==> src/rtl/sprattr_linescan_if.sv <==
// Bus bundle between the CPU decode / line renderer side and sprattr_linescan.
// SEL_W must match the SEL_W of the attached sprattr_linescan instance.
//
// Handshake: a record on out_* transfers on every rising clk edge where
// out_valid and out_ready are both 1. While out_valid=1 and out_ready=0 the
// record is held unchanged. out_valid never depends on out_ready in the same
// cycle. scan_start overrides the handshake and discards any pending record.
interface sprattr_linescan_if #(
  parameter int SEL_W = 6
);
  logic [SEL_W:0]   sprattr_addr;
  logic [31:0]      sprattr_wrdata;
  logic [3:0]       sprattr_bytesel;
  logic             sprattr_wren;
  logic [31:0]      sprattr_rddata;
  logic             scan_start;
  logic [7:0]       scan_line;
  logic             scan_busy;
  logic             scan_done;
  logic             scan_overflow;
  logic [SEL_W:0]   scan_count;
  logic             out_valid;
  logic             out_ready;
  logic [SEL_W-1:0] out_sprnum;
  logic [8:0]       out_x;
  logic [9:0]       out_idx;
  logic [3:0]       out_row;
  logic             out_h16;
  logic             out_hflip;
  logic             out_priority;
  logic [1:0]       out_palette;
  logic [1:0]       dbg_state;

  modport slave (
    input  sprattr_addr, sprattr_wrdata, sprattr_bytesel, sprattr_wren,
           scan_start, scan_line, out_ready,
    output sprattr_rddata, scan_busy, scan_done, scan_overflow, scan_count,
           out_valid, out_sprnum, out_x, out_idx, out_row, out_h16,
           out_hflip, out_priority, out_palette, dbg_state
  );

  modport master (
    output sprattr_addr, sprattr_wrdata, sprattr_bytesel, sprattr_wren,
           scan_start, scan_line, out_ready,
    input  sprattr_rddata, scan_busy, scan_done, scan_overflow, scan_count,
           out_valid, out_sprnum, out_x, out_idx, out_row, out_h16,
           out_hflip, out_priority, out_palette, dbg_state
  );
endinterface

==> src/rtl/sprattr_linescan.sv <==
// Sprite attribute table with a per-scanline evaluator. The CPU reads and
// writes two words per sprite; the video side starts a scan for one line and
// receives the visible sprites, in sprite order, through a one-entry output
// register. dbg_state exposes the scan FSM state (0 idle, 1 scan, 2 drain).
module sprattr_linescan #(
  parameter int NUM_SPR      = 64,
  parameter int SEL_W        = 6,
  parameter int MAX_PER_LINE = 16
) (
  input logic                clk,
  input logic                reset,
  sprattr_linescan_if.slave  bus
);
  localparam logic [31:0]    POS_MASK = 32'h00FF_01FF;
  localparam logic [31:0]    ATT_MASK = 32'h0000_FFFF;
  localparam logic [SEL_W:0] MAX_CNT  = (SEL_W+1)'(MAX_PER_LINE);
  localparam logic [SEL_W-1:0] LAST_SPR = SEL_W'(NUM_SPR - 1);

  typedef enum logic [1:0] {IDLE = 2'd0, SCAN = 2'd1, DRAIN = 2'd2} state_t;

  // Table storage; not reset, undefined until written.
  logic [31:0] pos_mem [NUM_SPR];
  logic [31:0] att_mem [NUM_SPR];

  logic [SEL_W-1:0] cpu_spr;
  logic [31:0]      word_mask, wr_mask, cpu_old, cpu_new;
  logic [31:0]      rddata_d, rddata_q;

  state_t           state_d, state_q;
  logic [7:0]       line_d, line_q;
  logic [SEL_W-1:0] idx_d, idx_q;
  logic [SEL_W:0]   count_d, count_q;
  logic             ovf_d, ovf_q;
  logic             valid_d, valid_q;
  logic [SEL_W-1:0] sprnum_d, sprnum_q;
  logic [8:0]       x_d, x_q;
  logic [9:0]       tidx_d, tidx_q;
  logic [3:0]       row_d, row_q;
  logic             h16_d, h16_q, hflip_d, hflip_q, pri_d, pri_q;
  logic [1:0]       pal_d, pal_q;

  logic [8:0]       scan_x;
  logic [7:0]       scan_y, diff;
  logic [15:0]      scan_att;
  logic             hit, out_free;
  logic [3:0]       hit_row;

  // CPU port: byte-masked merge of the addressed word; reads return the old value.
  always_comb begin
    cpu_spr   = bus.sprattr_addr[SEL_W:1];
    word_mask = bus.sprattr_addr[0] ? ATT_MASK : POS_MASK;
    wr_mask   = {{8{bus.sprattr_bytesel[3]}}, {8{bus.sprattr_bytesel[2]}},
                 {8{bus.sprattr_bytesel[1]}}, {8{bus.sprattr_bytesel[0]}}} & word_mask;
    cpu_old   = bus.sprattr_addr[0] ? att_mem[cpu_spr] : pos_mem[cpu_spr];
    cpu_new   = ((cpu_old & ~wr_mask) | (bus.sprattr_wrdata & wr_mask)) & word_mask;
    rddata_d  = cpu_old & word_mask;
  end

  // Table write port.
  always_ff @(posedge clk) begin
    if (bus.sprattr_wren) begin
      if (bus.sprattr_addr[0]) att_mem[cpu_spr] <= cpu_new;
      else                     pos_mem[cpu_spr] <= cpu_new;
    end
  end

  // Hit test for the sprite under the scan index; diff wraps so Y near 255 reaches the top lines.
  always_comb begin
    scan_x   = pos_mem[idx_q][8:0];
    scan_y   = pos_mem[idx_q][23:16];
    scan_att = att_mem[idx_q][15:0];
    diff     = line_q - scan_y;
    hit      = scan_att[10] ? (diff < 8'd16) : (diff < 8'd8);
    if (!scan_att[12])     hit_row = diff[3:0];
    else if (scan_att[10]) hit_row = 4'd15 - diff[3:0];
    else                   hit_row = {1'b0, 3'd7 - diff[2:0]};
  end

  assign out_free = !valid_q || bus.out_ready;

  // Scan FSM next state and output register load.
  always_comb begin
    state_d  = state_q;
    line_d   = line_q;
    idx_d    = idx_q;
    count_d  = count_q;
    ovf_d    = ovf_q;
    valid_d  = valid_q;
    sprnum_d = sprnum_q;
    x_d      = x_q;
    tidx_d   = tidx_q;
    row_d    = row_q;
    h16_d    = h16_q;
    hflip_d  = hflip_q;
    pri_d    = pri_q;
    pal_d    = pal_q;
    if (valid_q && bus.out_ready) valid_d = 1'b0;
    if (bus.scan_start) begin
      line_d  = bus.scan_line;
      state_d = SCAN;
      idx_d   = '0;
      count_d = '0;
      ovf_d   = 1'b0;
      valid_d = 1'b0;
    end else begin
      case (state_q)
        SCAN: begin
          if (hit && count_q == MAX_CNT) begin
            ovf_d   = 1'b1;
            state_d = DRAIN;
          end else if (!hit || out_free) begin
            if (hit) begin
              valid_d  = 1'b1;
              count_d  = count_q + 1'b1;
              sprnum_d = idx_q;
              x_d      = scan_x;
              tidx_d   = scan_att[9:0];
              row_d    = hit_row;
              h16_d    = scan_att[10];
              hflip_d  = scan_att[11];
              pal_d    = scan_att[14:13];
              pri_d    = scan_att[15];
            end
            if (idx_q == LAST_SPR) state_d = DRAIN;
            else                   idx_d   = idx_q + 1'b1;
          end
        end
        DRAIN:   if (out_free) state_d = IDLE;
        default: ;
      endcase
    end
  end

  // State and output registers; the table itself survives reset.
  always_ff @(posedge clk or negedge reset) begin
    if (!reset) begin
      state_q  <= IDLE;
      line_q   <= '0;
      idx_q    <= '0;
      count_q  <= '0;
      ovf_q    <= 1'b0;
      valid_q  <= 1'b0;
      sprnum_q <= '0;
      x_q      <= '0;
      tidx_q   <= '0;
      row_q    <= '0;
      h16_q    <= 1'b0;
      hflip_q  <= 1'b0;
      pri_q    <= 1'b0;
      pal_q    <= '0;
      rddata_q <= '0;
    end else begin
      state_q  <= state_d;
      line_q   <= line_d;
      idx_q    <= idx_d;
      count_q  <= count_d;
      ovf_q    <= ovf_d;
      valid_q  <= valid_d;
      sprnum_q <= sprnum_d;
      x_q      <= x_d;
      tidx_q   <= tidx_d;
      row_q    <= row_d;
      h16_q    <= h16_d;
      hflip_q  <= hflip_d;
      pri_q    <= pri_d;
      pal_q    <= pal_d;
      rddata_q <= rddata_d;
    end
  end

  // Done fires in the drain cycle that releases the last record, unless a restart arrives.
  assign bus.scan_done      = (state_q == DRAIN) && out_free && !bus.scan_start;
  assign bus.scan_busy      = (state_q != IDLE);
  assign bus.scan_overflow  = ovf_q;
  assign bus.scan_count     = count_q;
  assign bus.sprattr_rddata = rddata_q;
  assign bus.out_valid      = valid_q;
  assign bus.out_sprnum     = sprnum_q;
  assign bus.out_x          = x_q;
  assign bus.out_idx        = tidx_q;
  assign bus.out_row        = row_q;
  assign bus.out_h16        = h16_q;
  assign bus.out_hflip      = hflip_q;
  assign bus.out_priority   = pri_q;
  assign bus.out_palette    = pal_q;
  assign bus.dbg_state      = state_q;
endmodule
==> src/flat_wrapper.sv <==
// flat-port wrapper written by rule: the top's interface ports become plain ports
module sprattr_linescan_flat 
#(
  parameter int NUM_SPR      = 64,
  parameter int SEL_W        = 6,
  parameter int MAX_PER_LINE = 16
)
  (clk, reset, bus_sprattr_addr, bus_sprattr_wrdata, bus_sprattr_bytesel, bus_sprattr_wren, bus_scan_start, bus_scan_line, bus_out_ready, bus_sprattr_rddata, bus_scan_busy, bus_scan_done, bus_scan_overflow, bus_scan_count, bus_out_valid, bus_out_sprnum, bus_out_x, bus_out_idx, bus_out_row, bus_out_h16, bus_out_hflip, bus_out_priority, bus_out_palette, bus_dbg_state);
  sprattr_linescan_if #(.SEL_W(SEL_W)) bus_i ();
  input logic clk;
  input logic reset;
  input wire logic [$bits(bus_i.sprattr_addr)-1:0] bus_sprattr_addr;
  input wire logic [$bits(bus_i.sprattr_wrdata)-1:0] bus_sprattr_wrdata;
  input wire logic [$bits(bus_i.sprattr_bytesel)-1:0] bus_sprattr_bytesel;
  input wire logic [$bits(bus_i.sprattr_wren)-1:0] bus_sprattr_wren;
  input wire logic [$bits(bus_i.scan_start)-1:0] bus_scan_start;
  input wire logic [$bits(bus_i.scan_line)-1:0] bus_scan_line;
  input wire logic [$bits(bus_i.out_ready)-1:0] bus_out_ready;
  output wire logic [$bits(bus_i.sprattr_rddata)-1:0] bus_sprattr_rddata;
  output wire logic [$bits(bus_i.scan_busy)-1:0] bus_scan_busy;
  output wire logic [$bits(bus_i.scan_done)-1:0] bus_scan_done;
  output wire logic [$bits(bus_i.scan_overflow)-1:0] bus_scan_overflow;
  output wire logic [$bits(bus_i.scan_count)-1:0] bus_scan_count;
  output wire logic [$bits(bus_i.out_valid)-1:0] bus_out_valid;
  output wire logic [$bits(bus_i.out_sprnum)-1:0] bus_out_sprnum;
  output wire logic [$bits(bus_i.out_x)-1:0] bus_out_x;
  output wire logic [$bits(bus_i.out_idx)-1:0] bus_out_idx;
  output wire logic [$bits(bus_i.out_row)-1:0] bus_out_row;
  output wire logic [$bits(bus_i.out_h16)-1:0] bus_out_h16;
  output wire logic [$bits(bus_i.out_hflip)-1:0] bus_out_hflip;
  output wire logic [$bits(bus_i.out_priority)-1:0] bus_out_priority;
  output wire logic [$bits(bus_i.out_palette)-1:0] bus_out_palette;
  output wire logic [$bits(bus_i.dbg_state)-1:0] bus_dbg_state;
  assign bus_i.sprattr_addr = bus_sprattr_addr;
  assign bus_i.sprattr_wrdata = bus_sprattr_wrdata;
  assign bus_i.sprattr_bytesel = bus_sprattr_bytesel;
  assign bus_i.sprattr_wren = bus_sprattr_wren;
  assign bus_i.scan_start = bus_scan_start;
  assign bus_i.scan_line = bus_scan_line;
  assign bus_i.out_ready = bus_out_ready;
  assign bus_sprattr_rddata = bus_i.sprattr_rddata;
  assign bus_scan_busy = bus_i.scan_busy;
  assign bus_scan_done = bus_i.scan_done;
  assign bus_scan_overflow = bus_i.scan_overflow;
  assign bus_scan_count = bus_i.scan_count;
  assign bus_out_valid = bus_i.out_valid;
  assign bus_out_sprnum = bus_i.out_sprnum;
  assign bus_out_x = bus_i.out_x;
  assign bus_out_idx = bus_i.out_idx;
  assign bus_out_row = bus_i.out_row;
  assign bus_out_h16 = bus_i.out_h16;
  assign bus_out_hflip = bus_i.out_hflip;
  assign bus_out_priority = bus_i.out_priority;
  assign bus_out_palette = bus_i.out_palette;
  assign bus_dbg_state = bus_i.dbg_state;
  sprattr_linescan #(.NUM_SPR(NUM_SPR), .SEL_W(SEL_W), .MAX_PER_LINE(MAX_PER_LINE)) u_core (.clk(clk), .reset(reset), .bus(bus_i));
endmodule
==> config.mk <==
export PLATFORM = ihp-sg13g2
export DESIGN_NAME = sprattr_linescan_flat
export DESIGN_NICKNAME = d
export VERILOG_FILES = /design/src/rtl/sprattr_linescan_if.sv /design/src/rtl/sprattr_linescan.sv /design/src/flat_wrapper.sv
export SDC_FILE = /design/constraint.sdc
export NUM_CORES = 2
export LEC_CHECK = 0
export BUFFER_PORTS_ARGS = -buffer_cell sg13g2_buf_4
export CORE_UTILIZATION = 61
export DETAILED_ROUTE_END_ITERATION = 10
export PLACE_DENSITY_LB_ADDON = 0.3
export SYNTH_ARGS = -nofsm -noshare
export SYNTH_HDL_FRONTEND = slang
export SYNTH_SLANG_ARGS = --single-unit
==> constraint.sdc <==
create_clock -name clk -period 6.5 [get_ports clk]
set_input_delay 0.65 -clock clk [delete_from_list [all_inputs] [get_ports clk]]
set_output_delay 0.65 -clock clk [all_outputs]
set_load 0.02 [all_outputs]
==> flow_summary.json <==
{
  "status": "complete, but fails checks",
  "violations": "fanout limit",
  "hold_path.class": "flip-flop to flip-flop",
  "startpoint": "u_core.idx_q[2]$_DFFE_PN0P_",
  "cp_max_fo": 8,
  "overflow": 0,
  "cts_setup_buffers": 0,
  "place.detailed.hpwl_mm": 416,
  "hold_ws_ns": 0.297,
  "r2r_start": "u_core.idx_q[2]$_DFFE_PN0P_",
  "die_h_um": 618,
  "syn_avg_cell_area_um2": 20.4,
  "dr.pass1.iters": 6,
  "fillers": 13900,
  "nNetsFinal": 13000,
  "drc": 0,
  "grt_pass1_wl_mm": 782,
  "placed_area_um2": 222000,
  "cp_cell_sequence": "buf_1 -> mux4_1 -> nand2_1 -> nand3_1 -> a221oi_1 -> a21o_2 -> a221oi_1 -> a221oi_1 -> nand2_2 -> a221oi_1 -> nand4_1 -> nor3_2 -> buf_1 -> mux2_1",
  "cts.sinks": 2195,
  "yosysTopAreaCellShare_pct": 51.9,
  "rr_endpoint": "u_core.bus.out_idx[0]$_DFFE_PN0P_",
  "drv_fanout": 1,
  "grt_pass1_vias": 92300,
  "cts_buffer_depth": 4,
  "die_x_um": 618,
  "regToRegSetupSlack_ns": 1.10,
  "start_util_pct": 61.5,
  "ctsHoldBuffers": 0,
  "place_congestion": 0.548,
  "cp-endpoint": "u_core.bus.out_idx[0]$_DFFE_PN0P_",
  "final_util_pct": 71.2,
  "yosys-top-cells-area": "dfrbpq_1 (52%), mux4_1 (11%), mux2_1 (8.5%), a22oi_1 (6.1%), o21ai_1 (4.1%)",
  "cp.arrival_ns": 5.73,
  "vdd_drop_max_mv": 4.98,
  "critPathRequiredTime_ns": 6.83,
  "fmax_ghz": 0.185,
  "wirelength_mm": 548,
  "p_per_area_nw_per_um2": 151,
  "layout-drive-gt1-share_pct": 4.59,
  "rows": 153,
  "synthCells": 10200,
  "vias": 96700,
  "p_leak_nw": 7770,
  "clock_latency_ns": 0.47,
  "clock_skew_ns": 0.0169,
  "htree_levels": 6,
  "drv_cap": 0,
  "synth_common_cells": "dfrbpq_1 (2195), a22oi_1 (1165), nand2_1 (1000), mux2_1 (965), o21ai_1 (944)",
  "min_period_over_period_pct": 83.1,
  "slew_viol_final": 0,
  "rsz0062_at_grt": "no",
  "final_area_um2": 240000,
  "cts.root.buffer_cell": "buf_16",
  "cts_made_buffers": 356,
  "coreArea_um2": 337000,
  "yosysUniqueCellTypes": 42,
  "startpoint_type": "flip-flop",
  "grt_max_degree": 17,
  "viasPerCell": 7.45,
  "drt-initial-drc-count": 9187,
  "antenna_found_initial": 2,
  "finalSetupViolCount": 0,
  "relSlewSlack_pct": 31.3,
  "ys_seq_area_share_pct": 51.9,
  "synth_seq_cells": 2195,
  "final.setup.tns_ns": 0,
  "finalHoldViolations": 0,
  "wl_per_cell_um": 42.2,
  "port_buffers": 117,
  "ios": 135,
  "ctsResizeCount": 0,
  "yosysMostFrequentCell": "dfrbpq_1",
  "worst_pin_slew_ns": 1.72,
  "crit_path_end_kind": "flip-flop",
  "synthesis.area_um2": 207000,
  "placed_cells": 12600,
  "cp_slowest_cell": "nor3_2",
  "worst_path_most_repeated_cell": "a221oi_1",
  "cts_tree": "built",
  "ant_nets": 0,
  "yosysWarnings": 1,
  "synth-main-ff-cell": "dfrbpq_1",
  "cpPeakStageDelay_ns": 0.82,
  "die_area_um2": 382000,
  "instances_no_fill": 13000,
  "area_growth_pct": 15.8,
  "min_period_ns": 5.40,
  "path_class": "flip-flop to flip-flop",
  "tap_cells": 0,
  "yosysTopAreaCell": "dfrbpq_1",
  "r2r_cells": 14,
  "grt.total_usage_pct": 17.8,
  "clk_pin_slew_ns": 0.02
}
-- area by class of cell --
type                       instances  area [um^2]  share of cell area, %
inverter                          81          450                  0.188
timing repair buffer            1571        12400                   5.17
antenna                            1         5.44                0.00227
sequential                      2195       108000                   44.8
tie                             2120        15400                   6.41
clock buffer                     402        18200                   7.60
multi-input combinational       6613        85800                   35.8
-- kinds of logic (layout without fill, tap and decap cells) --
logic type	Yosys count	count (layout)	synth area share (%)
DFF	2195	2195	51.9
other	2	2121	0.00701
muxes	1550	1550	19.2
AOI/OAI and AO/OA	2746	2746	13.2
buffers and inverters	1345	2054	6.65
and+or+nand+nor	2304	2304	8.97
xor gates and xnor gates	13	13	0.0911
-- per-stage QoR --
step                worst slack, ns  total power (W)
CTS                            1.12           0.0360
global route                  0.884           0.0368
finish                         1.10           0.0362
detailed placement             1.14           0.0228
global placement               1.25           0.0227
floorplan                      3.91           0.0220
-- state kept, by name (all words and copies together), names as in the netlist --
name / flops
u_core.att_mem: 1024
u_core.bus.dbg_state: 2
u_core.bus.out_h16: 1
u_core.bus.out_hflip: 1
u_core.bus.out_idx: 10
u_core.bus.out_palette: 2
u_core.bus.out_priority: 1
u_core.bus.out_row: 4
u_core.bus.out_sprnum: 6
u_core.bus.out_valid: 1
u_core.bus.out_x: 9
u_core.bus.scan_count: 7
u_core.bus.scan_overflow: 1
u_core.bus.sprattr_rddata: 24
u_core.idx_q: 6
u_core.line_q: 8
u_core.pos_mem: 1088
-- cell usage in the layout, fill, tap and decap left out, types with 5 or more instances in the layout --
cell type  count
nand2_1     1000
buf_16       402
nor4_1        13
a21oi_1      585
a22oi_1     1165
nand3_1       83
mux4_1       585
o21ai_1      944
nand2b_1      43
mux2_1       965
buf_2         43
tiehi       2112
nand4_1      273
nor2_1       733
dfrbpq_1    2195
buf_4        120
nor4_2         7
nor2b_1       28
or3_1          9
a21o_1        12
xnor2_1       11
inv_1         78
and4_1        17
nor3_2         5
nor3_1        34
tielo          8
or2_1         12
nand2_2        6
a221oi_1      36
buf_1       1405
and2_1        32
-- layer usage --
metal / vias to the layer above / GRT usage, % / wire length (um)
Metal1: 43300 / - / -
Metal2: 46300 / 39.9 / 237000
Metal3: 6726 / 29.3 / 248000
Metal4: 329 / 2.73 / 58100
Metal5: - / 0.326 / 5150
-- how the worst min path moves through the flow --
stage,start,depth (start not counted),endpoint
floorplan,u_core.pos_mem[60][16]$_DFFE_PP_,2,u_core.pos_mem[60][16]$_DFFE_PP_
global placement,u_core.pos_mem[62][8]$_DFFE_PP_,2,u_core.pos_mem[62][8]$_DFFE_PP_
detailed placement,u_core.pos_mem[4][2]$_DFFE_PP_,2,u_core.pos_mem[4][2]$_DFFE_PP_
CTS,bus_scan_line[4],3,u_core.line_q[4]$_DFFE_PN0P_
global route,bus_scan_line[4],3,u_core.line_q[4]$_DFFE_PN0P_
finish,u_core.pos_mem[41][16]$_DFFE_PP_,2,u_core.pos_mem[41][16]$_DFFE_PP_
-- power by group --
| group | internal [W] | switching (W) | total [W] |
|---|---|---|---|
| clock | 0.00899 | 0.00440 | 0.0134 |
| combinational | 0.00125 | 0.00155 | 0.00280 |
| sequential | 0.0195 | 0.000511 | 0.0200 |
| total | 0.0297 | 0.00646 | 0.0362 |
-- critical path: cells and delay by family, from the launching register on --
kind	cells	cell delay, ns
muxes	2	0.58
DFF	1	0.44
buffers and inverters	2	0.82
AOI/OAI and AO/OA	5	1.92
and+or+nand+nor	5	1.48
No activity file was read; power rests on OpenSTA's default activity.
